Note: the PDK is modified. The flow below ran on ASAP7 with modified .lib files, in which the cells' delays, pin capacitances and power were randomly rescaled. The results are therefore not those of the original ASAP7. The other PDK files (.lef, .gds, wire RC) are unchanged.

--- src/rtl/mips_multicycle_ctrl_pkg.sv ---
// Shared encodings for the multi-cycle MIPS-subset control path:
// opcodes, functs, ALU operations, mux select codes and FSM states.
package mips_ctrl_pkg;

  localparam logic [5:0] OP_RTYPE = 6'b000000;
  localparam logic [5:0] OP_LW    = 6'b100011;
  localparam logic [5:0] OP_SW    = 6'b101011;
  localparam logic [5:0] OP_ADDI  = 6'b001000;
  localparam logic [5:0] OP_ANDI  = 6'b001100;
  localparam logic [5:0] OP_ORI   = 6'b001101;
  localparam logic [5:0] OP_BEQ   = 6'b000100;
  localparam logic [5:0] OP_J     = 6'b000010;

  localparam logic [5:0] FN_ADD = 6'b100000;
  localparam logic [5:0] FN_SUB = 6'b100010;
  localparam logic [5:0] FN_AND = 6'b100100;
  localparam logic [5:0] FN_OR  = 6'b100101;
  localparam logic [5:0] FN_SLT = 6'b101010;

  localparam logic [2:0] ALU_AND = 3'b000;
  localparam logic [2:0] ALU_OR  = 3'b001;
  localparam logic [2:0] ALU_ADD = 3'b010;
  localparam logic [2:0] ALU_SUB = 3'b110;
  localparam logic [2:0] ALU_SLT = 3'b111;

  localparam logic [1:0] SRCB_B       = 2'd0;
  localparam logic [1:0] SRCB_FOUR    = 2'd1;
  localparam logic [1:0] SRCB_IMM     = 2'd2;
  localparam logic [1:0] SRCB_IMM_SH2 = 2'd3;

  localparam logic [1:0] PCSRC_ALU    = 2'd0;
  localparam logic [1:0] PCSRC_ALUOUT = 2'd1;
  localparam logic [1:0] PCSRC_JUMP   = 2'd2;

  typedef enum logic [3:0] {
    S_FETCH    = 4'd0,
    S_DECODE   = 4'd1,
    S_MEM_ADDR = 4'd2,
    S_MEM_RD   = 4'd3,
    S_MEM_WB   = 4'd4,
    S_MEM_WR   = 4'd5,
    S_R_EXEC   = 4'd6,
    S_R_WB     = 4'd7,
    S_I_EXEC   = 4'd8,
    S_I_WB     = 4'd9,
    S_BRANCH   = 4'd10,
    S_JUMP     = 4'd11
  } state_t;

endpackage

--- src/rtl/mips_multicycle_ctrl_if.sv ---
// Shared instruction/data memory handshake between the controller and memory.
interface mips_multicycle_ctrl_if;
  logic mem_req;
  logic mem_we;
  logic iord;
  logic mem_ack;

  modport master (output mem_req, output mem_we, output iord, input mem_ack);
  modport slave  (input mem_req, input mem_we, input iord, output mem_ack);
endinterface

--- src/rtl/mips_multicycle_ctrl_alu_decoder.sv ---
// R-type funct field to ALU operation; flags functs outside the subset.
module alu_decoder
  import mips_ctrl_pkg::*;
#(
  parameter int unsigned OPW  = 6,
  parameter int unsigned ALUW = 3
) (
  input  logic [OPW-1:0]  funct,
  output logic [ALUW-1:0] alu_op,
  output logic            funct_illegal
);

  // Pure table lookup; unknown functs report AND and raise the flag.
  always_comb begin
    alu_op        = ALU_AND;
    funct_illegal = 1'b0;
    case (funct)
      FN_ADD:  alu_op = ALU_ADD;
      FN_SUB:  alu_op = ALU_SUB;
      FN_AND:  alu_op = ALU_AND;
      FN_OR:   alu_op = ALU_OR;
      FN_SLT:  alu_op = ALU_SLT;
      default: funct_illegal = 1'b1;
    endcase
  end

endmodule

--- src/rtl/mips_multicycle_ctrl.sv ---
// Main control FSM for the multi-cycle MIPS-subset datapath. Moore outputs
// per state, except the memory-completion strobes that follow mem_ack.
module mips_multicycle_ctrl
  import mips_ctrl_pkg::*;
#(
  parameter int unsigned OPW  = 6,
  parameter int unsigned ALUW = 3
) (
  input  logic                  clk,
  input  logic                  reset,
  input  logic [OPW-1:0]        opcode,
  input  logic [OPW-1:0]        funct,
  input  logic                  zero,
  mips_multicycle_ctrl_if.master mem,
  output logic                  ir_write,
  output logic                  pc_write,
  output logic [1:0]            pc_src,
  output logic                  reg_write,
  output logic                  reg_dst,
  output logic                  mem_to_reg,
  output logic                  alu_src_a,
  output logic [1:0]            alu_src_b,
  output logic [ALUW-1:0]       alu_op,
  output logic                  ext_sel,
  output logic                  illegal_op,
  output logic                  retire
);

  state_t          state, next_state;
  logic [ALUW-1:0] r_alu_op;
  logic            funct_illegal;

  alu_decoder #(.OPW(OPW), .ALUW(ALUW)) u_alu_decoder (
    .funct         (funct),
    .alu_op        (r_alu_op),
    .funct_illegal (funct_illegal)
  );

  // State register; reset returns to FETCH.
  always_ff @(posedge clk) begin
    if (reset) state <= S_FETCH;
    else       state <= next_state;
  end

  // Next-state and output decode.
  always_comb begin
    next_state  = state;
    mem.mem_req = 1'b0;
    mem.mem_we  = 1'b0;
    mem.iord    = 1'b0;
    ir_write    = 1'b0;
    pc_write    = 1'b0;
    pc_src      = PCSRC_ALU;
    reg_write   = 1'b0;
    reg_dst     = 1'b0;
    mem_to_reg  = 1'b0;
    alu_src_a   = 1'b0;
    alu_src_b   = SRCB_B;
    alu_op      = ALU_AND;
    ext_sel     = 1'b0;
    illegal_op  = 1'b0;
    retire      = 1'b0;
    case (state)
      S_FETCH: begin
        mem.mem_req = 1'b1;
        alu_src_b   = SRCB_FOUR;
        alu_op      = ALU_ADD;
        ext_sel     = 1'b1;
        if (mem.mem_ack) begin
          ir_write   = 1'b1;
          pc_write   = 1'b1;
          next_state = S_DECODE;
        end
      end
      S_DECODE: begin
        alu_src_b = SRCB_IMM_SH2;
        ext_sel   = 1'b1;
        alu_op    = ALU_ADD;
        case (opcode)
          OP_RTYPE:               next_state = S_R_EXEC;
          OP_LW, OP_SW:           next_state = S_MEM_ADDR;
          OP_ADDI, OP_ANDI, OP_ORI: next_state = S_I_EXEC;
          OP_BEQ:                 next_state = S_BRANCH;
          OP_J:                   next_state = S_JUMP;
          default: begin
            illegal_op = 1'b1;
            next_state = S_FETCH;
          end
        endcase
      end
      S_R_EXEC: begin
        alu_src_a = 1'b1;
        alu_op    = r_alu_op;
        if (funct_illegal) begin
          illegal_op = 1'b1;
          next_state = S_FETCH;
        end else begin
          next_state = S_R_WB;
        end
      end
      S_R_WB: begin
        reg_write  = 1'b1;
        reg_dst    = 1'b1;
        retire     = 1'b1;
        next_state = S_FETCH;
      end
      S_I_EXEC: begin
        alu_src_a  = 1'b1;
        alu_src_b  = SRCB_IMM;
        next_state = S_I_WB;
        case (opcode)
          OP_ANDI: alu_op = ALU_AND;
          OP_ORI:  alu_op = ALU_OR;
          default: begin
            alu_op  = ALU_ADD;
            ext_sel = 1'b1;
          end
        endcase
      end
      S_I_WB: begin
        reg_write  = 1'b1;
        retire     = 1'b1;
        next_state = S_FETCH;
      end
      S_MEM_ADDR: begin
        alu_src_a  = 1'b1;
        alu_src_b  = SRCB_IMM;
        ext_sel    = 1'b1;
        alu_op     = ALU_ADD;
        next_state = (opcode == OP_SW) ? S_MEM_WR : S_MEM_RD;
      end
      S_MEM_RD: begin
        mem.mem_req = 1'b1;
        mem.iord    = 1'b1;
        if (mem.mem_ack) next_state = S_MEM_WB;
      end
      S_MEM_WB: begin
        reg_write  = 1'b1;
        mem_to_reg = 1'b1;
        retire     = 1'b1;
        next_state = S_FETCH;
      end
      S_MEM_WR: begin
        mem.mem_req = 1'b1;
        mem.mem_we  = 1'b1;
        mem.iord    = 1'b1;
        if (mem.mem_ack) begin
          retire     = 1'b1;
          next_state = S_FETCH;
        end
      end
      S_BRANCH: begin
        alu_src_a  = 1'b1;
        alu_op     = ALU_SUB;
        pc_src     = PCSRC_ALUOUT;
        pc_write   = zero;
        retire     = 1'b1;
        next_state = S_FETCH;
      end
      S_JUMP: begin
        pc_src     = PCSRC_JUMP;
        pc_write   = 1'b1;
        retire     = 1'b1;
        next_state = S_FETCH;
      end
      default: next_state = S_FETCH;
    endcase
    // Reset wins even in the cycle it is asserted: no architectural writes
    // or event pulses escape while the state register is being cleared.
    if (reset) begin
      ir_write   = 1'b0;
      pc_write   = 1'b0;
      reg_write  = 1'b0;
      illegal_op = 1'b0;
      retire     = 1'b0;
    end
  end

endmodule

--- src/flat_wrapper.sv ---
// flat-port wrapper written by rule: the top's interface ports become plain ports
module mips_multicycle_ctrl_flat import mips_ctrl_pkg::*;
#(
  parameter int unsigned OPW  = 6,
  parameter int unsigned ALUW = 3
)
  (clk, reset, opcode, funct, zero, ir_write, pc_write, pc_src, reg_write, reg_dst, mem_to_reg, alu_src_a, alu_src_b, alu_op, ext_sel, illegal_op, retire, mem_mem_req, mem_mem_we, mem_iord, mem_mem_ack);
  mips_multicycle_ctrl_if mem_i ();
  input  logic clk;
  input  logic reset;
  input  logic [OPW-1:0] opcode;
  input  logic [OPW-1:0] funct;
  input  logic zero;
  output logic ir_write;
  output logic pc_write;
  output logic [1:0] pc_src;
  output logic reg_write;
  output logic reg_dst;
  output logic mem_to_reg;
  output logic alu_src_a;
  output logic [1:0] alu_src_b;
  output logic [ALUW-1:0] alu_op;
  output logic ext_sel;
  output logic illegal_op;
  output logic retire;
  output wire logic [$bits(mem_i.mem_req)-1:0] mem_mem_req;
  output wire logic [$bits(mem_i.mem_we)-1:0] mem_mem_we;
  output wire logic [$bits(mem_i.iord)-1:0] mem_iord;
  input wire logic [$bits(mem_i.mem_ack)-1:0] mem_mem_ack;
  assign mem_mem_req = mem_i.mem_req;
  assign mem_mem_we = mem_i.mem_we;
  assign mem_iord = mem_i.iord;
  assign mem_i.mem_ack = mem_mem_ack;
  mips_multicycle_ctrl #(.OPW(OPW), .ALUW(ALUW)) u_core (.clk(clk), .reset(reset), .opcode(opcode), .funct(funct), .zero(zero), .mem(mem_i), .ir_write(ir_write), .pc_write(pc_write), .pc_src(pc_src), .reg_write(reg_write), .reg_dst(reg_dst), .mem_to_reg(mem_to_reg), .alu_src_a(alu_src_a), .alu_src_b(alu_src_b), .alu_op(alu_op), .ext_sel(ext_sel), .illegal_op(illegal_op), .retire(retire));
endmodule
--- config.mk ---
export PLATFORM = asap7
export DESIGN_NAME = mips_multicycle_ctrl_flat
export DESIGN_NICKNAME = d
export VERILOG_FILES = /design/src/rtl/mips_multicycle_ctrl_pkg.sv /design/src/rtl/mips_multicycle_ctrl_if.sv /design/src/rtl/mips_multicycle_ctrl_alu_decoder.sv /design/src/rtl/mips_multicycle_ctrl.sv /design/src/flat_wrapper.sv
export SDC_FILE = /design/constraint.sdc
export NUM_CORES = 1
export LEC_CHECK = 0
export BUFFER_PORTS_ARGS = -buffer_cell BUFx2_ASAP7_75t_R
export CAP_MARGIN = 10
export CORE_MARGIN = 2
export CORE_UTILIZATION = 45
export CORNER = WC
export CTS_CLUSTER_DIAMETER = 8
export DETAILED_ROUTE_END_ITERATION = 10
export HOLD_SLACK_MARGIN = 15.0
export PLACE_DENSITY = 0.77
export REMOVE_ABC_BUFFERS = 1
export SLEW_MARGIN = 5
export SYNTH_ARGS = -nofsm -noshare
export SYNTH_HDL_FRONTEND = slang
export SYNTH_SLANG_ARGS = --single-unit
export WC_NLDM_LIB_FILES = /design/modified/asap7sc7p5t_AO_RVT_SS_nldm_211120.lib /design/modified/asap7sc7p5t_INVBUF_RVT_SS_nldm_220122.lib /design/modified/asap7sc7p5t_OA_RVT_SS_nldm_211120.lib /design/modified/asap7sc7p5t_SIMPLE_RVT_SS_nldm_211120.lib /design/modified/asap7sc7p5t_SEQ_RVT_SS_nldm_220123.lib
--- constraint.sdc ---
# times in ps, capacitances in fF
create_clock -name clk -period 260 [get_ports clk]
set_input_delay 26 -clock clk [delete_from_list [all_inputs] [get_ports clk]]
set_output_delay 26 -clock clk [all_outputs]
set_load 0.5 [all_outputs]
--- asap7_excerpts/config.mk ---
# Some lines of asap7/config.mk
# A value set with ?= is a default, which the design's own settings replace.
export DONT_USE_CELLS          = *x1p*_ASAP7* *xp*_ASAP7*
export DONT_USE_CELLS          += SDF* ICG*
export IO_PLACER_H             ?= M4
export IO_PLACER_V             ?= M5
export MIN_ROUTING_LAYER       ?= M2
export MIN_CLK_ROUTING_LAYER   ?= M4
export MAX_ROUTING_LAYER       ?= M7
--- asap7_excerpts/tech.lef ---
# Some lines of asap7/lef/asap7_tech_1x_201209.lef
LAYER M1
  TYPE ROUTING ;
  DIRECTION VERTICAL ;
  PITCH 0.036 ;
  WIDTH 0.018 ;
END M1
LAYER M2
  TYPE ROUTING ;
  DIRECTION HORIZONTAL ;
  WIDTH 0.018 ;
  PITCH 0.045 0.036 ;
END M2
LAYER M3
  TYPE ROUTING ;
  DIRECTION VERTICAL ;
  PITCH 0.036 ;
  WIDTH 0.018 ;
END M3
LAYER M4
  TYPE ROUTING ;
  DIRECTION HORIZONTAL ;
  PITCH 0.048 ;
  WIDTH 0.024 ;
END M4
LAYER M5
  TYPE ROUTING ;
  DIRECTION VERTICAL ;
  PITCH 0.048 ;
  WIDTH 0.024 ;
END M5
LAYER M6
  TYPE ROUTING ;
  DIRECTION HORIZONTAL ;
  PITCH 0.064 ;
  WIDTH 0.032 ;
END M6
LAYER M7
  TYPE ROUTING ;
  DIRECTION VERTICAL ;
  PITCH 0.064 ;
  WIDTH 0.032 ;
  TYPE ROUTING ;
  DIRECTION VERTICAL ;
END M7
# Some lines of asap7/lef/asap7sc7p5t_28_R_1x_220121a.lef
SITE asap7sc7p5t
  CLASS CORE ;
  SIZE 0.054 BY 0.270 ;
END asap7sc7p5t
--- asap7_excerpts/setRC.tcl ---
# Some lines of asap7/setRC.tcl
# Resistance in kohm and capacitance in fF, per um of wire. Final timing uses extracted values instead.
set_layer_rc -layer M2 -resistance 4.62311E-02 -capacitance 1.84542E-01
set_layer_rc -layer M3 -resistance 3.63251E-02 -capacitance 1.53955E-01
set_layer_rc -layer M4 -resistance 2.03083E-02 -capacitance 1.89434E-01
set_layer_rc -layer M5 -resistance 1.93005E-02 -capacitance 1.71593E-01
set_layer_rc -layer M6 -resistance 1.18619E-02 -capacitance 1.76146E-01
set_layer_rc -layer M7 -resistance 1.25311E-02 -capacitance 1.47030E-01
set_wire_rc -signal -resistance 3.23151E-02 -capacitance 1.73323E-01
set_wire_rc -clock -resistance 5.13971E-02 -capacitance 1.44549E-01
--- asap7_excerpts/modified/cells.lib ---
/* modified .lib (not the original values) */
/* Excerpt of the modified library that the flow read. It holds, for a selection of cell families,
   the type with the most total area after synthesis (run 1). It also covers part of the worst setup
   path after layout (run 1). Delay tables are given for some arcs of that path, cut to the rows and
   columns near its slews and loads. Of an arc's conditions, only those that set its delay on the
   path are kept. The other tables are samples, cut to their first index points. Units and nominal
   conditions, the same in each file, are given once. Everything else is left out. */
/* /design/modified/asap7sc7p5t_AO_RVT_SS_nldm_211120.lib (modified) */
library (asap7sc7p5t_AO_RVT_SS_nldm_211120) {
  delay_model : table_lookup;
  capacitive_load_unit (1,ff);
  leakage_power_unit : "1pW";
  time_unit : "1ps";
  voltage_unit : "1V";
  input_threshold_pct_fall : 50;
  input_threshold_pct_rise : 50;
  nom_voltage : 0.63;
  output_threshold_pct_fall : 50;
  output_threshold_pct_rise : 50;
  slew_lower_threshold_pct_fall : 10;
  slew_lower_threshold_pct_rise : 10;
  slew_upper_threshold_pct_fall : 90;
  slew_upper_threshold_pct_rise : 90;
  lu_table_template (delay_template_7x7_x1) {
    variable_1 : input_net_transition;
    variable_2 : total_output_net_capacitance;
  }
  power_lut_template (power_template_7x7_x1) {
    variable_1 : input_transition_time;
    variable_2 : total_output_net_capacitance;
  }
  cell (AO21x1_ASAP7_75t_R) {
    area : 0.08748;
    leakage_power () {
      value : 3063.49;
    }
    pin (Y) {
      direction : output;
      function : "(A1 * A2) + (B)";
      timing () {
        related_pin : "B";
        timing_sense : positive_unate;
        timing_type : combinational;
        when : "(!A1 * A2)";
        cell_fall (delay_template_7x7_x1) {
          index_1 ("5, 10");
          index_2 ("0.72, 1.44");
          values ( \
            "20.654, 23.7127", \
            "21.4873, 24.5375" \
          );
        }
      }
      internal_power () {
        related_pin : "B";
        when : "(!A1 * !A2)";
        rise_power (power_template_7x7_x1) {
          index_1 ("5, 10");
          index_2 ("0.72, 1.44, 2.88");
          values ( \
            "0.0933012, 0.0963619, 0.098701", \
            "0.0905985, 0.0937777, 0.0963378" \
          );
        }
      }
    }
    pin (A1) {
      direction : input;
      capacitance : 0.483636;
    }
    pin (A2) {
      direction : input;
      capacitance : 0.496557;
    }
    pin (B) {
      direction : input;
      capacitance : 0.497393;
    }
  }
}
/* /design/modified/asap7sc7p5t_INVBUF_RVT_SS_nldm_220122.lib (modified) */
library (asap7sc7p5t_INVBUF_RVT_SS_nldm_211120) {
  lu_table_template (delay_template_7x7_x1) {
    variable_1 : input_net_transition;
    variable_2 : total_output_net_capacitance;
  }
  cell (BUFx2_ASAP7_75t_R) {
    area : 0.0729;
    leakage_power () {
      value : 2055.63;
    }
    pin (Y) {
      direction : output;
      function : "A";
    }
    pin (A) {
      direction : input;
      capacitance : 0.5065;
    }
  }
  cell (BUFx3_ASAP7_75t_R) {
    area : 0.08748;
    pin (Y) {
      direction : output;
      function : "A";
      timing () {
        related_pin : "A";
        timing_sense : positive_unate;
        timing_type : combinational;
        cell_fall (delay_template_7x7_x1) {
          index_1 ("10, 20, 40, 80, 160");
          index_2 ("1.44, 2.88, 5.76");
          values ( \
            "22.2029, 25.0475, 29.7854", \
            "25.2726, 28.1201, 32.8695", \
            "31.1129, 33.9388, 38.7061", \
            "40.0125, 43.1093, 48.0854", \
            "51.6844, 55.0392, 60.4929" \
          );
        }
      }
    }
    pin (A) {
      direction : input;
      capacitance : 0.587707;
    }
  }
  cell (INVx1_ASAP7_75t_R) {
    area : 0.04374;
    leakage_power () {
      value : 799.089;
    }
    pin (Y) {
      direction : output;
      function : "!A";
      timing () {
        related_pin : "A";
        timing_sense : negative_unate;
        timing_type : combinational;
        cell_rise (delay_template_7x7_x1) {
          index_1 ("5, 10");
          index_2 ("0.72, 1.44");
          values ( \
            "4.96802, 7.31165", \
            "5.85275, 8.21255" \
          );
        }
      }
    }
    pin (A) {
      direction : input;
      capacitance : 0.451437;
    }
  }
}
/* /design/modified/asap7sc7p5t_OA_RVT_SS_nldm_211120.lib (modified) */
library (asap7sc7p5t_OA_RVT_SS_nldm_211120) {
  lu_table_template (delay_template_7x7_x1) {
    variable_1 : input_net_transition;
    variable_2 : total_output_net_capacitance;
  }
  cell (OA21x2_ASAP7_75t_R) {
    area : 0.10206;
    leakage_power () {
      value : 2894.99;
    }
    pin (Y) {
      direction : output;
      function : "(A1 * B) + (A2 * B)";
      timing () {
        related_pin : "A1";
        timing_sense : positive_unate;
        timing_type : combinational;
        cell_fall (delay_template_7x7_x1) {
          index_1 ("5, 10");
          index_2 ("1.44, 2.88");
          values ( \
            "32.3511, 37.0635", \
            "33.4575, 38.167" \
          );
        }
      }
    }
    pin (A1) {
      direction : input;
      capacitance : 0.513005;
    }
    pin (A2) {
      direction : input;
      capacitance : 0.542924;
    }
    pin (B) {
      direction : input;
      capacitance : 0.531608;
    }
  }
}
/* /design/modified/asap7sc7p5t_SIMPLE_RVT_SS_nldm_211120.lib (modified) */
library (asap7sc7p5t_SIMPLE_RVT_SS_nldm_211120) {
  lu_table_template (delay_template_7x7_x1) {
    variable_1 : input_net_transition;
    variable_2 : total_output_net_capacitance;
  }
  power_lut_template (power_template_7x7_x1) {
    variable_1 : input_transition_time;
    variable_2 : total_output_net_capacitance;
  }
  cell (AND2x2_ASAP7_75t_R) {
    area : 0.08748;
    pin (Y) {
      direction : output;
      function : "(A * B)";
      timing () {
        related_pin : "B";
        timing_sense : positive_unate;
        timing_type : combinational;
        cell_fall (delay_template_7x7_x1) {
          index_1 ("5, 10, 20");
          index_2 ("1.44, 2.88");
          values ( \
            "15.6639, 18.256", \
            "16.5734, 19.1601", \
            "18.5397, 21.1252" \
          );
        }
      }
    }
    pin (A) {
      direction : input;
      capacitance : 0.460921;
    }
    pin (B) {
      direction : input;
      capacitance : 0.5051;
    }
  }
  cell (AND3x1_ASAP7_75t_R) {
    area : 0.08748;
    leakage_power () {
      value : 2668.81;
    }
    pin (Y) {
      direction : output;
      function : "(A * B * C)";
      timing () {
        related_pin : "C";
        timing_sense : positive_unate;
        timing_type : combinational;
        cell_fall (delay_template_7x7_x1) {
          index_1 ("10, 20");
          index_2 ("0.72, 1.44, 2.88");
          values ( \
            "13.1535, 15.3918, 19.4439", \
            "15.1568, 17.3917, 21.4542" \
          );
        }
      }
      internal_power () {
        related_pin : "C";
        rise_power (power_template_7x7_x1) {
          index_1 ("5, 10");
          index_2 ("0.72, 1.44, 2.88");
          values ( \
            "0.075117, 0.0779084, 0.0807786", \
            "0.0733244, 0.0760537, 0.078921" \
          );
        }
      }
    }
    pin (A) {
      direction : input;
      capacitance : 0.565128;
    }
    pin (B) {
      direction : input;
      capacitance : 0.526467;
    }
    pin (C) {
      direction : input;
      capacitance : 0.525653;
    }
  }
  cell (MAJx2_ASAP7_75t_R) {
    area : 0.13122;
    leakage_power () {
      value : 5192.95;
    }
    pin (Y) {
      direction : output;
      function : "(A * B) + (A * C) + (B * C)";
      timing () {
        related_pin : "A";
        timing_sense : positive_unate;
        timing_type : combinational;
        cell_rise (delay_template_7x7_x1) {
          index_1 ("5, 10");
          index_2 ("1.44, 2.88");
          values ( \
            "22.8312, 27.0716", \
            "23.9295, 28.1581" \
          );
        }
      }
    }
    pin (A) {
      direction : input;
      capacitance : 0.516968;
    }
    pin (B) {
      direction : input;
      capacitance : 0.972994;
    }
    pin (C) {
      direction : input;
      capacitance : 0.820838;
    }
  }
  cell (NAND2x1_ASAP7_75t_R) {
    area : 0.08748;
    leakage_power () {
      value : 1060.7;
    }
    pin (Y) {
      direction : output;
      function : "(!A) + (!B)";
      timing () {
        related_pin : "A";
        timing_sense : negative_unate;
        timing_type : combinational;
        cell_rise (delay_template_7x7_x1) {
          index_1 ("5, 10");
          index_2 ("0.72, 1.44");
          values ( \
            "7.39714, 9.74267", \
            "8.20966, 10.5753" \
          );
        }
      }
    }
    pin (A) {
      direction : input;
      capacitance : 0.712172;
    }
    pin (B) {
      direction : input;
      capacitance : 0.711822;
    }
  }
  cell (NOR2x1_ASAP7_75t_R) {
    area : 0.08748;
    leakage_power () {
      value : 2272.25;
    }
    pin (Y) {
      direction : output;
      function : "(!A * !B)";
      timing () {
        related_pin : "A";
        timing_sense : negative_unate;
        timing_type : combinational;
        cell_rise (delay_template_7x7_x1) {
          index_1 ("5, 10, 20");
          index_2 ("0.72, 1.44");
          values ( \
            "8.36682, 11.1569", \
            "9.34608, 12.1568", \
            "11.0413, 13.8731" \
          );
        }
      }
    }
    pin (A) {
      direction : input;
      capacitance : 0.864989;
    }
    pin (B) {
      direction : input;
      capacitance : 0.879202;
    }
  }
  cell (OR4x1_ASAP7_75t_R) {
    area : 0.10206;
    leakage_power () {
      value : 1156.9;
    }
    pin (Y) {
      direction : output;
      function : "(A) + (B) + (C) + (D)";
      timing () {
        related_pin : "A";
        timing_sense : positive_unate;
        timing_type : combinational;
        cell_rise (delay_template_7x7_x1) {
          index_1 ("5, 10");
          index_2 ("0.72, 1.44, 2.88");
          values ( \
            "12.7599, 15.99, 22.178", \
            "14.0003, 17.231, 23.4527" \
          );
        }
      }
    }
    pin (A) {
      direction : input;
      capacitance : 0.432111;
    }
    pin (B) {
      direction : input;
      capacitance : 0.397706;
    }
    pin (C) {
      direction : input;
      capacitance : 0.394565;
    }
    pin (D) {
      direction : input;
      capacitance : 0.409458;
    }
  }
  cell (XOR2x2_ASAP7_75t_R) {
    area : 0.16038;
    leakage_power () {
      value : 3357.36;
    }
    pin (Y) {
      direction : output;
      function : "(A * !B) + (!A * B)";
      timing () {
        related_pin : "A";
        timing_sense : positive_unate;
        timing_type : combinational;
        when : "!B";
        cell_rise (delay_template_7x7_x1) {
          index_1 ("5, 10, 20");
          index_2 ("1.44, 2.88, 5.76");
          values ( \
            "22.0297, 26.1015, 33.1173", \
            "23.0011, 27.0642, 34.075", \
            "24.6744, 28.7374, 35.7369" \
          );
        }
      }
    }
    pin (A) {
      direction : input;
      capacitance : 0.745584;
    }
    pin (B) {
      direction : input;
      capacitance : 0.793017;
    }
  }
}
/* /design/modified/asap7sc7p5t_SEQ_RVT_SS_nldm_220123.lib (modified) */
library (asap7sc7p5t_SEQ_RVT_SS_nldm_220123) {
  lu_table_template (delay_template_7x7) {
    variable_1 : input_net_transition;
    variable_2 : total_output_net_capacitance;
  }
  power_lut_template (passive_power_template_7x1) {
    variable_1 : input_transition_time;
  }
  cell (DFFHQNx1_ASAP7_75t_R) {
    area : 0.2916;
    leakage_power () {
      value : 5572.38;
    }
    pin (QN) {
      direction : output;
      function : "IQN";
      timing () {
        related_pin : "CLK";
        timing_sense : non_unate;
        timing_type : rising_edge;
        cell_fall (delay_template_7x7) {
          index_1 ("10, 20");
          index_2 ("2.88, 5.76");
          values ( \
            "81.093, 97.8525", \
            "84.2692, 101.035" \
          );
        }
      }
    }
    pin (CLK) {
      direction : input;
      capacitance : 0.37071;
      internal_power () {
        when : "(!D * !QN)";
        fall_power (passive_power_template_7x1) {
          index_1 ("5, 10, 20");
          values ( \
            "0.374581, 0.372835, 0.369435" \
          );
        }
      }
    }
    pin (D) {
      direction : input;
      capacitance : 0.435523;
    }
    ff (IQN,IQNN) {
      clocked_on : "CLK";
      next_state : "!D";
    }
  }
}
# results with the modified .lib
== Use of the excerpt's cells after synthesis (run 1) ==
Cells by type
  AND3x1: number 14, total area 1.225 µm²
  DFFHQNx1: number 4, total area 1.166 µm²
  AO21x1: number 13, total area 1.137 µm²
  AND2x2: number 10, total area 0.875 µm²
  OA21x2: number 7, total area 0.714 µm²
  NOR2x1: number 7, total area 0.612 µm²
  INVx1: number 12, total area 0.525 µm²
  BUFx2: number 6, total area 0.437 µm²
  BUFx3: number 5, total area 0.437 µm²
  NAND2x1: number 4, total area 0.350 µm²
  XOR2x2: number 2, total area 0.321 µm²
  OR4x1: number 2, total area 0.204 µm²
  MAJx2: number 1, total area 0.131 µm²
  other types (14): number 31, total area 3.660 µm²
  all cells: number 118, total area 11.795 µm²

== Slew, load and delay along the final worst setup path (run 1) ==
Loads are pin plus wire capacitance. Wire resistance can move a delay away from a plain table lookup.
Start of the path
  path kind: reg2out
  launch clock arrival: 40.6 ps
Arcs
  DFFHQNx1: pins CLK->QN, edge in and out rise->fall, input wire delay 0.0 ps, input transition 11.9 ps, load 3.10 fF, arc delay 82.8 ps, arrival at the output 123.4 ps
  BUFx3: pins A->Y, edge in and out fall->fall, input wire delay 0.5 ps, input transition 50.9 ps, load 3.30 fF, arc delay 37.1 ps, arrival at the output 160.9 ps
  AND3x1: pins C->Y, edge in and out fall->fall, input wire delay 0.2 ps, input transition 16.7 ps, load 0.57 fF, arc delay 14.0 ps, arrival at the output 175.2 ps
  AO21x1: pins B->Y, edge in and out fall->fall, input wire delay 0.0 ps, input transition 6.1 ps, load 0.52 fF, arc delay 20.0 ps, arrival at the output 195.3 ps
  AND2x2: pins B->Y, edge in and out fall->fall, input wire delay 0.0 ps, input transition 8.7 ps, load 0.74 fF, arc delay 15.1 ps, arrival at the output 210.3 ps
  OA21x2: pins A1->Y, edge in and out fall->fall, input wire delay 0.1 ps, input transition 6.6 ps, load 0.60 fF, arc delay 29.9 ps, arrival at the output 240.3 ps
  BUFx3: pins A->Y, edge in and out fall->fall, input wire delay 0.0 ps, input transition 12.0 ps, load 0.72 fF, arc delay 21.4 ps, arrival at the output 261.7 ps
End of the path
  data arrival time: 261.8 ps
  data required time: 234.0 ps
  path slack: -27.8 ps

# results with the modified .lib
==> results.cfg, run 1 <==
[grt]
grt_pass1_vias = 1133
grt_max_degree = 10
grt_usage = 0.0484
grt_pass1_wl_um = 526
overflow = 0

[synth]
ys_seq_area_frac = 0.0989
async_flop_share = 0
synth.top_cell.area_share = 0.104
synth.distinct_cells = 27
syn-cell-area_sq_um = 11.8
ys_warn_count = 1
syn_inst = 118
synth_top_area_cell = AND3x1
synth-seq-cells = 4
synth_ff_type = DFFHQNx1
netlist_top_cells_area = AND3x1 10%, DFFHQNx1 9.9%, AO21x1 9.6%
synth.most_common_cell = AND3x1
syn_avg_cell_area_sq_um = 0.100
synth_common_cells = 14 x AND3x1, 13 x AO21x1, 12 x INVx1

[sta]
setup_viol = 12
hold_viol = 0
fin_skew_ps = 1.68
fin_crit_sh = 1.11
fmaxAchievable_mhz = 3470
min_period_ps = 288
relSlewSlack = 0.828
rsz0062_at_grt = true
worst_pin_slew_ps = 55.2
setup_ws_ps = -27.8
hold_slack_ps = 17.3
maxSlewViolCount = 0

[pwr]
max-vdd-ir-drop_mv = 4.76
powerDensity_nw_per_um2 = 8550
p_leak_nw = 340
power.total_uw = 142

[outcome]
violations = setup timing
status = finished, violations left

[floorplanning]
die-area_sq_um = 83.2
io_pins = 35
initial_core_util = 0.483
core_area_sq_um = 24.4
rows = 18
fp.dieW_um = 9.12
chipHeight_um = 9.12

[place]
portBuffers = 34
gp_congestion = 0.492
hpwl_um = 273
dpl_cell_area_sq_um = 15.0

[critical_path]
cp_common_cell = BUFx3
critPathBufInv = 2
path_delay_family = flip-flops
endpoint_kind = output pin
cp_cell_sequence = BUFx3 > AND3x1 > AO21x1 > AND2x2 > OA21x2 > BUFx3
arrival_ps = 262
cp_data_required_time_ps = 234
worstPathMaxFanout = 5
worst_path_largest_cell_delay_ps = 83
start_kind = flip-flop
path_class = flip-flop to output pin
cp_slowest_cell = DFFHQNx1

[routing]
route.vias.total = 1281
wl_per_cell_um = 1.71
drt_pass1_iterations = 2
drc = 0
drt-vias-per-instance = 6.50
drtIter0Drc = 40
antenna_left = 0
wl_um = 337

[cells_and_area]
final_area_sq_um = 16.7
reg_top3 = u_core.state (4)
antenna_cells = 0
final_nets = 179
regMostFlops = u_core.state
largest_reg_flops = 4
drive_gt1_frac = 0.547
area_delta_synth_final_pct = 41.3

[cts]
numCtsBuffers = 3
clk_path_buf_depth = 2
cts_tree = built
clk_latency_ps = 41
cts-root-buf = BUFx2
cts_sinks = 4
clk_pin_slew_ps = 12
htree_num_levels = 1

[job]
cap_violations = 0

[min_path]
hp-class = input pin to flip-flop
worst paths after layout:
path,start,end,slack [ps],cells past startpoint
worst min register to register,u_core.state[2]$_SDFFE_PP0P_,u_core.state[3]$_SDFFE_PP0P_,129,4
worst max register to register,u_core.state[3]$_SDFFE_PP0P_,u_core.state[0]$_SDFFE_PP0P_,-1,6
worst max-delay path,u_core.state[3]$_SDFFE_PP0P_,reg_write,-28,6
worst min-delay path,reset,u_core.state[3]$_SDFFE_PP0P_,17,3
cells in the final DEF, fill, tap and decap left out, drive strengths merged:
cell type / Yosys / routed
BUF: 14 / 57
NOR2: 7 / 7
AND4: 6 / 6
OA211: 6 / 6
NAND3: 1 / 1
OR3: 2 / 2
AO32: 4 / 4
NOR3: 1 / 1
AO21: 13 / 13
AOI21: 1 / 1
DFFHQN: 4 / 4
AND5: 2 / 2
XOR2: 2 / 2
INV: 12 / 12
AND3: 14 / 14
AO221: 1 / 1
OA21: 7 / 7
MAJ: 1 / 1
OR5: 1 / 1
OAI21: 2 / 2
AND2: 10 / 10
OR4: 2 / 2
NAND2: 4 / 4
OR2: 1 / 1
metal layers:
layer	global-route usage	wire, um	up-vias
M7	0	0	-
M6	0	0	0
M5	0.0113	18	0
M4	0.0294	47	20
M3	0.0969	156	94
M2	0.0973	114	659
M1	-	-	508
kinds of logic (layout without fill, tap and decap cells):
logic type,Yosys count,after routing,synth area share
AOI/OAI and AO/OA,34,34,0.298
buffers and inverters,26,69,0.156
xor gates and xnor gates,2,2,0.0272
DFF,4,4,0.0989
and+or+nand+nor,51,51,0.409
adders and majority gates,1,1,0.0111
power by group:
part	leakage, nW	switching (mW)	internal [mW]
Combinational	318	0.0448	0.0656
Clock	3.08	0.00504	0.00858
Sequential	19.1	0.00208	0.0160
Total	340	0.0519	0.0902
timing repair:
action                                 CTS  global route
setup endpoints to repair               14            13
hold buffers                             1             0
setup buffers                            5             2
pin swaps                                5             3
resized for setup                       24            10
endpoints found under the hold margin    1             0
cloned                                   1             0
area by class of cell:
type / instances / area [sq um]
inverters: 12 / 0.554
well taps: 36 / 1.05
multi-input cells: 88 / 9.03
fillers: 133 / 7.74
repair buffers: 54 / 4.65
flip-flops and latches: 4 / 1.17
clock buffers: 3 / 0.219
worst register-to-register path, stage by stage, from the launching register on:
cell,delay [ps]
DFFHQNx1,83
BUFx3,37
BUFx6f,22
BUFx6f,21
OA21x2,31
OA21x2,32
OA21x2,32
stage by stage:
stage	utilization	worst slack [ps]	TNS (ps)	instances
finish	0.683	-27.8	-202	197
global route	0.683	-33.3	-289	197
floorplan	-	-6.76	-13.7	104
CTS	0.672	-27.2	-203	196
detailed placement	0.613	3.60	0	186
global placement	0.613	4.70	0	186
(Power assumes the default switching activity.)
==> run 2, diff against run 1 <==
--- a/config.mk
+++ b/config.mk
@@ -14,3 +14,3 @@
 export DETAILED_ROUTE_END_ITERATION = 10
-export HOLD_SLACK_MARGIN = 15.0
+export GPL_TIMING_DRIVEN = 0
 export PLACE_DENSITY = 0.77
--- a/constraint.sdc
+++ b/constraint.sdc
@@ -4,2 +4,2 @@
 set_output_delay 26 -clock clk [all_outputs]
-set_load 0.5 [all_outputs]
+set_load 1 [all_outputs]
# results with the modified .lib
==> run 2 against run 1 <==
  * Routed wire length grew 5.3%
  * Combinational power grew 5%
  * Largest cell class unchanged
  * Total power grew 6.0%
  * The run still ends with setup timing unresolved
==> results.cfg, run 2 (synthesis gave the netlist of run 1 again) <==
[outcome]
status = finished, violations left
violations = setup timing

[cts]
cts_sinks = 4
clk_latency_ps = 42
cts_tree = built
clk_pin_slew_ps = 13
numCtsBuffers = 3
htree_num_levels = 1
clk_path_buf_depth = 2
cts-root-buf = BUFx2

[critical_path]
endpoint_kind = output pin
worstPathMaxFanout = 6
cp_data_required_time_ps = 234
path_class = flip-flop to output pin
arrival_ps = 268
start_kind = flip-flop

[grt]
grt_pass1_wl_um = 558
overflow = 0
grt_usage = 0.0507
grt_pass1_vias = 1213
grt_max_degree = 10

[floorplanning]
chipHeight_um = 9.12
initial_core_util = 0.483
io_pins = 35
rows = 18
fp.dieW_um = 9.12
core_area_sq_um = 24.4
die-area_sq_um = 83.2

[cells_and_area]
drive_gt1_frac = 0.566
regMostFlops = u_core.state
final_nets = 177
antenna_cells = 0
area_delta_synth_final_pct = 40.1
largest_reg_flops = 4
layout_commonest_cell = BUFx2
reg_top3 = u_core.state (4)
layout_common_cells = 34 x BUFx2, 14 x AND3x1, 14 x BUFx3
final_area_sq_um = 16.5
fillers = 146

[routing]
drtIter0Drc = 28
top_layer = M5
wl_per_cell_um = 1.82
drt-vias-per-instance = 6.51
m2_length_um = 121
drt_pass1_iterations = 2
route.vias.total = 1270
wl_um = 355
routed-wl-m3_um = 170
wl_m4_um = 45
drc = 0
antenna_left = 0

[place]
dpl_cell_area_sq_um = 14.0
hpwl_um = 252
gp_congestion = 0.490
portBuffers = 34

[sta]
setup_ws_ps = -34.1
worst_pin_slew_ps = 54.1
maxSlewViolCount = 0
fin_crit_sh = 1.13
relSlewSlack = 0.831
hold_slack_ps = 21.1
setup_viol = 17
min_period_ps = 294
fmaxAchievable_mhz = 3400
rsz0062_at_grt = true
hold_viol = 0
fin_skew_ps = 2.71

[min_path]
hp-class = input pin to flip-flop

[pwr]
p_leak_nw = 339
powerDensity_nw_per_um2 = 9140
max-vdd-ir-drop_mv = 4.64

[job]
cap_violations = 0
-- run 2: cell type report --
| type | count | area (sq um) | area share |
|---|---|---|---|
| inverter | 12 | 0.554 | 0.0335 |
| sequential | 4 | 1.22 | 0.0741 |
| timing repair buffer | 52 | 4.51 | 0.273 |
| multi-input combinational | 88 | 8.97 | 0.543 |
| clock buffer | 3 | 0.219 | 0.0132 |
| tap | 36 | 1.05 | 0.0635 |
-- run 2: critical path, stage by stage, from the launching register on --
cell,delay [ps]
DFFHQNx2,93
BUFx3,34
AO21x1,25
OA211x2,48
BUFx3,24
-- run 2: path summary, 6_finish.rpt --
path | startpoint | cells past startpoint | to | slack (ps)
setup / recovery | u_core.state[0]$_SDFFE_PP0P_ | 4 | alu_src_b[1] | -34
hold / removal | reset | 3 | u_core.state[3]$_SDFFE_PP0P_ | 21
setup reg to reg | u_core.state[1]$_SDFFE_PP0P_ | 6 | u_core.state[2]$_SDFFE_PP0P_ | -23
hold reg to reg | u_core.state[3]$_SDFFE_PP0P_ | 5 | u_core.state[3]$_SDFFE_PP0P_ | 131
-- run 2: stage by stage --
stage / worst slack, ps / total power, mW / instances / TNS, ps / util
floorplan: -6.76 / 0.0819 / 104 / -15.3 / -
global placement: -47.9 / 0.105 / 174 / -333 / 0.574
detailed placement: -50.1 / 0.106 / 174 / -361 / 0.574
CTS: -30.0 / 0.141 / 194 / -308 / 0.658
global route: -41.7 / 0.157 / 195 / -498 / 0.677
finish: -34.1 / 0.151 / 195 / -379 / 0.677
-- run 2: what timing repair did --
item	4_1_cts	5_1_grt
cloned	1	0
endpoints found under the hold margin	1	0
hold buffers	1	0
setup buffers	15	1
setup endpoints to repair	21	20
pin swaps	5	4
gates resized for setup	18	12
-- run 2: per-layer routing --
metal / up-vias / global-route usage
M7: - / 0
M6: 0 / 0
M5: 0 / 0.0118
M4: 16 / 0.0278
M3: 94 / 0.108
M2: 656 / 0.0973
M1: 504 / -
-- run 2: where the power goes --
| part | switching (mW) | total, mW | internal (mW) |
|---|---|---|---|
| Sequential | 0.00444 | 0.0211 | 0.0166 |
| Combinational | 0.0466 | 0.116 | 0.0691 |
| Clock | 0.00527 | 0.0139 | 0.00859 |
==> run 3, diff against run 2 <==
- CORE_UTILIZATION: 45 -> 36
- PLACE_DENSITY: 0.77 -> default
# results with the modified .lib
==> run 3 against run 2 <==
  * The flow still finishes with violations (setup timing)
  * Clock-buffer cell count did not move
  * Routed wire length fell by 2.0%
  * Clock power barely moved
  * Combinational power fell by 4%
  * Sequential power rose by 4%
  * Clock skew fell by 0.76 ps
  * Cell area rose by 1.6%
  * Critical endpoint is now alu_op[1]
  * Largest cell class unchanged
  * Largest power group unchanged
==> results.cfg, run 3 (synthesis gave the netlist of run 1 again) <==
[grt]
grt_usage = 0.0422
gr-usage-m3 = 0.0783
m2_usage = 0.0848
grt_pass1_wl_um = 546
overflow = 0
grt_pass1_vias = 1164
grt_max_degree = 9
m4_usage = 0.0287
busiest_layer = M2

[cts]
htree_num_levels = 1
numCtsBuffers = 3
cts_sinks = 4
cts-root-buf = BUFx2
clk_pin_slew_ps = 12
cts_tree = built
clk_latency_ps = 41
clk_path_buf_depth = 2

[floorplanning]
fp.dieW_um = 9.72
io_pins = 35
chipHeight_um = 9.72
initial_core_util = 0.385
die-area_sq_um = 94.6
rows = 20
core_area_sq_um = 30.6

[sta]
maxSlewViolCount = 0
hold_viol = 0
hold_slack_ps = 18.1
fin_skew_ps = 1.95
fmaxAchievable_mhz = 3350
min_period_ps = 298
setup_ws_ps = -38.2
worst_pin_slew_ps = 62.4
rsz0062_at_grt = true
relSlewSlack = 0.805
fin_crit_sh = 1.15
setup_viol = 16

[outcome]
status = finished, violations left
violations = setup timing

[critical_path]
arrival_ps = 272
worstPathMaxFanout = 8
endpoint_kind = output pin
cp_data_required_time_ps = 234
path_class = flip-flop to output pin
start_kind = flip-flop

[routing]
drt_pass1_iterations = 2
wl_per_cell_um = 1.72
wl_um = 348
drtIter0Drc = 42
route.vias.total = 1250
drt-vias-per-instance = 6.19
drc = 0
m2_length_um = 130
wl_m4_um = 43
routed-wl-m3_um = 158
antenna_left = 0

[min_path]
hp-class = input pin to flip-flop

[place]
dp_slack_ps = -55.1
gp_congestion = 0.496
hpwl_um = 260
dpl_cell_area_sq_um = 14.1
portBuffers = 34

[cells_and_area]
final_area_sq_um = 16.8
area_delta_synth_final_pct = 42.3
layout_common_cells = 36 x BUFx2, 16 x BUFx3, 14 x AND3x1
final_util = 0.548
antenna_cells = 0
regArea_sq_um = 1.22
largest_reg_flops = 4
regMostFlops = u_core.state
final_nets = 180
reg_top3 = u_core.state (4)
fillers = 172
multi_input_area_sq_um = 8.91
layout_commonest_cell = BUFx2
drive_gt1_frac = 0.580

[pwr]
power.total_uw = 147
p_leak_nw = 345
max-vdd-ir-drop_mv = 5.54
powerDensity_nw_per_um2 = 8730

[job]
cap_violations = 0
## run 3: changes by cell type in the layout (fill, tap and decap cells not counted)
cell    before  now
BUFx2       34   36
BUFx3       14   16
BUFx6f       7    6
INVx1       10    8
INVx2        2    4
NOR2x1       6    7
NOR2x2       1    0
## run 3: per-layer routing
| layer | up-vias | share of wire |
|---|---|---|
| M1 | 510 | - |
| M2 | 644 | 0.37 |
| M3 | 80 | 0.45 |
| M4 | 16 | 0.12 |
| M5 | 0 | 0.043 |
| M6 | 0 | 0 |
| M7 | - | 0 |
## run 3: worst paths after layout
kind,startpoint,end,slack [ps],cells past startpoint
hold / removal,reset,u_core.state[3]$_SDFFE_PP0P_,18,3
setup / recovery,u_core.state[3]$_SDFFE_PP0P_,alu_op[1],-38,6
hold reg to reg,u_core.state[3]$_SDFFE_PP0P_,u_core.state[3]$_SDFFE_PP0P_,135,5
setup reg to reg,u_core.state[2]$_SDFFE_PP0P_,u_core.state[2]$_SDFFE_PP0P_,-26,6
## run 3: timing repair
item                       4_1_cts  5_1_grt
hold buffers                     1        0
hold endpoints to repair         1        0
setup buffers                   17        3
resized for setup               17       14
setup endpoints to repair       22       20
pin swaps                        5        6
## run 3: layout make-up
cell class	instances	area share
clock buffer	3	0.0130
inverter	12	0.0348
multi-input combinational	88	0.531
sequential	4	0.0730
tap	40	0.0695
timing repair buffer	55	0.279
## run 3: worst max-delay path, stage by stage (launching register included)
cell      delay [ps]
DFFHQNx2         102
BUFx6f            34
AO21x1            22
NAND2x1            8
NOR2x1            10
AO221x1           30
BUFx3             23
## run 3: power by group
part / leakage [nW] / switching (mW) / internal, mW
Sequential: 22.8 / 0.00536 / 0.0166
Combinational: 319 / 0.0440 / 0.0665
Clock: 3.08 / 0.00509 / 0.00858
## run 3: metrics by stage
stage	TNS (ps)	cells
2_1_floorplan	-15.3	104
4_1_cts	-396	199
3_3_place_gp	-370	178
6_report	-419	202
3_5_place_dp	-397	178
5_1_grt	-533	202
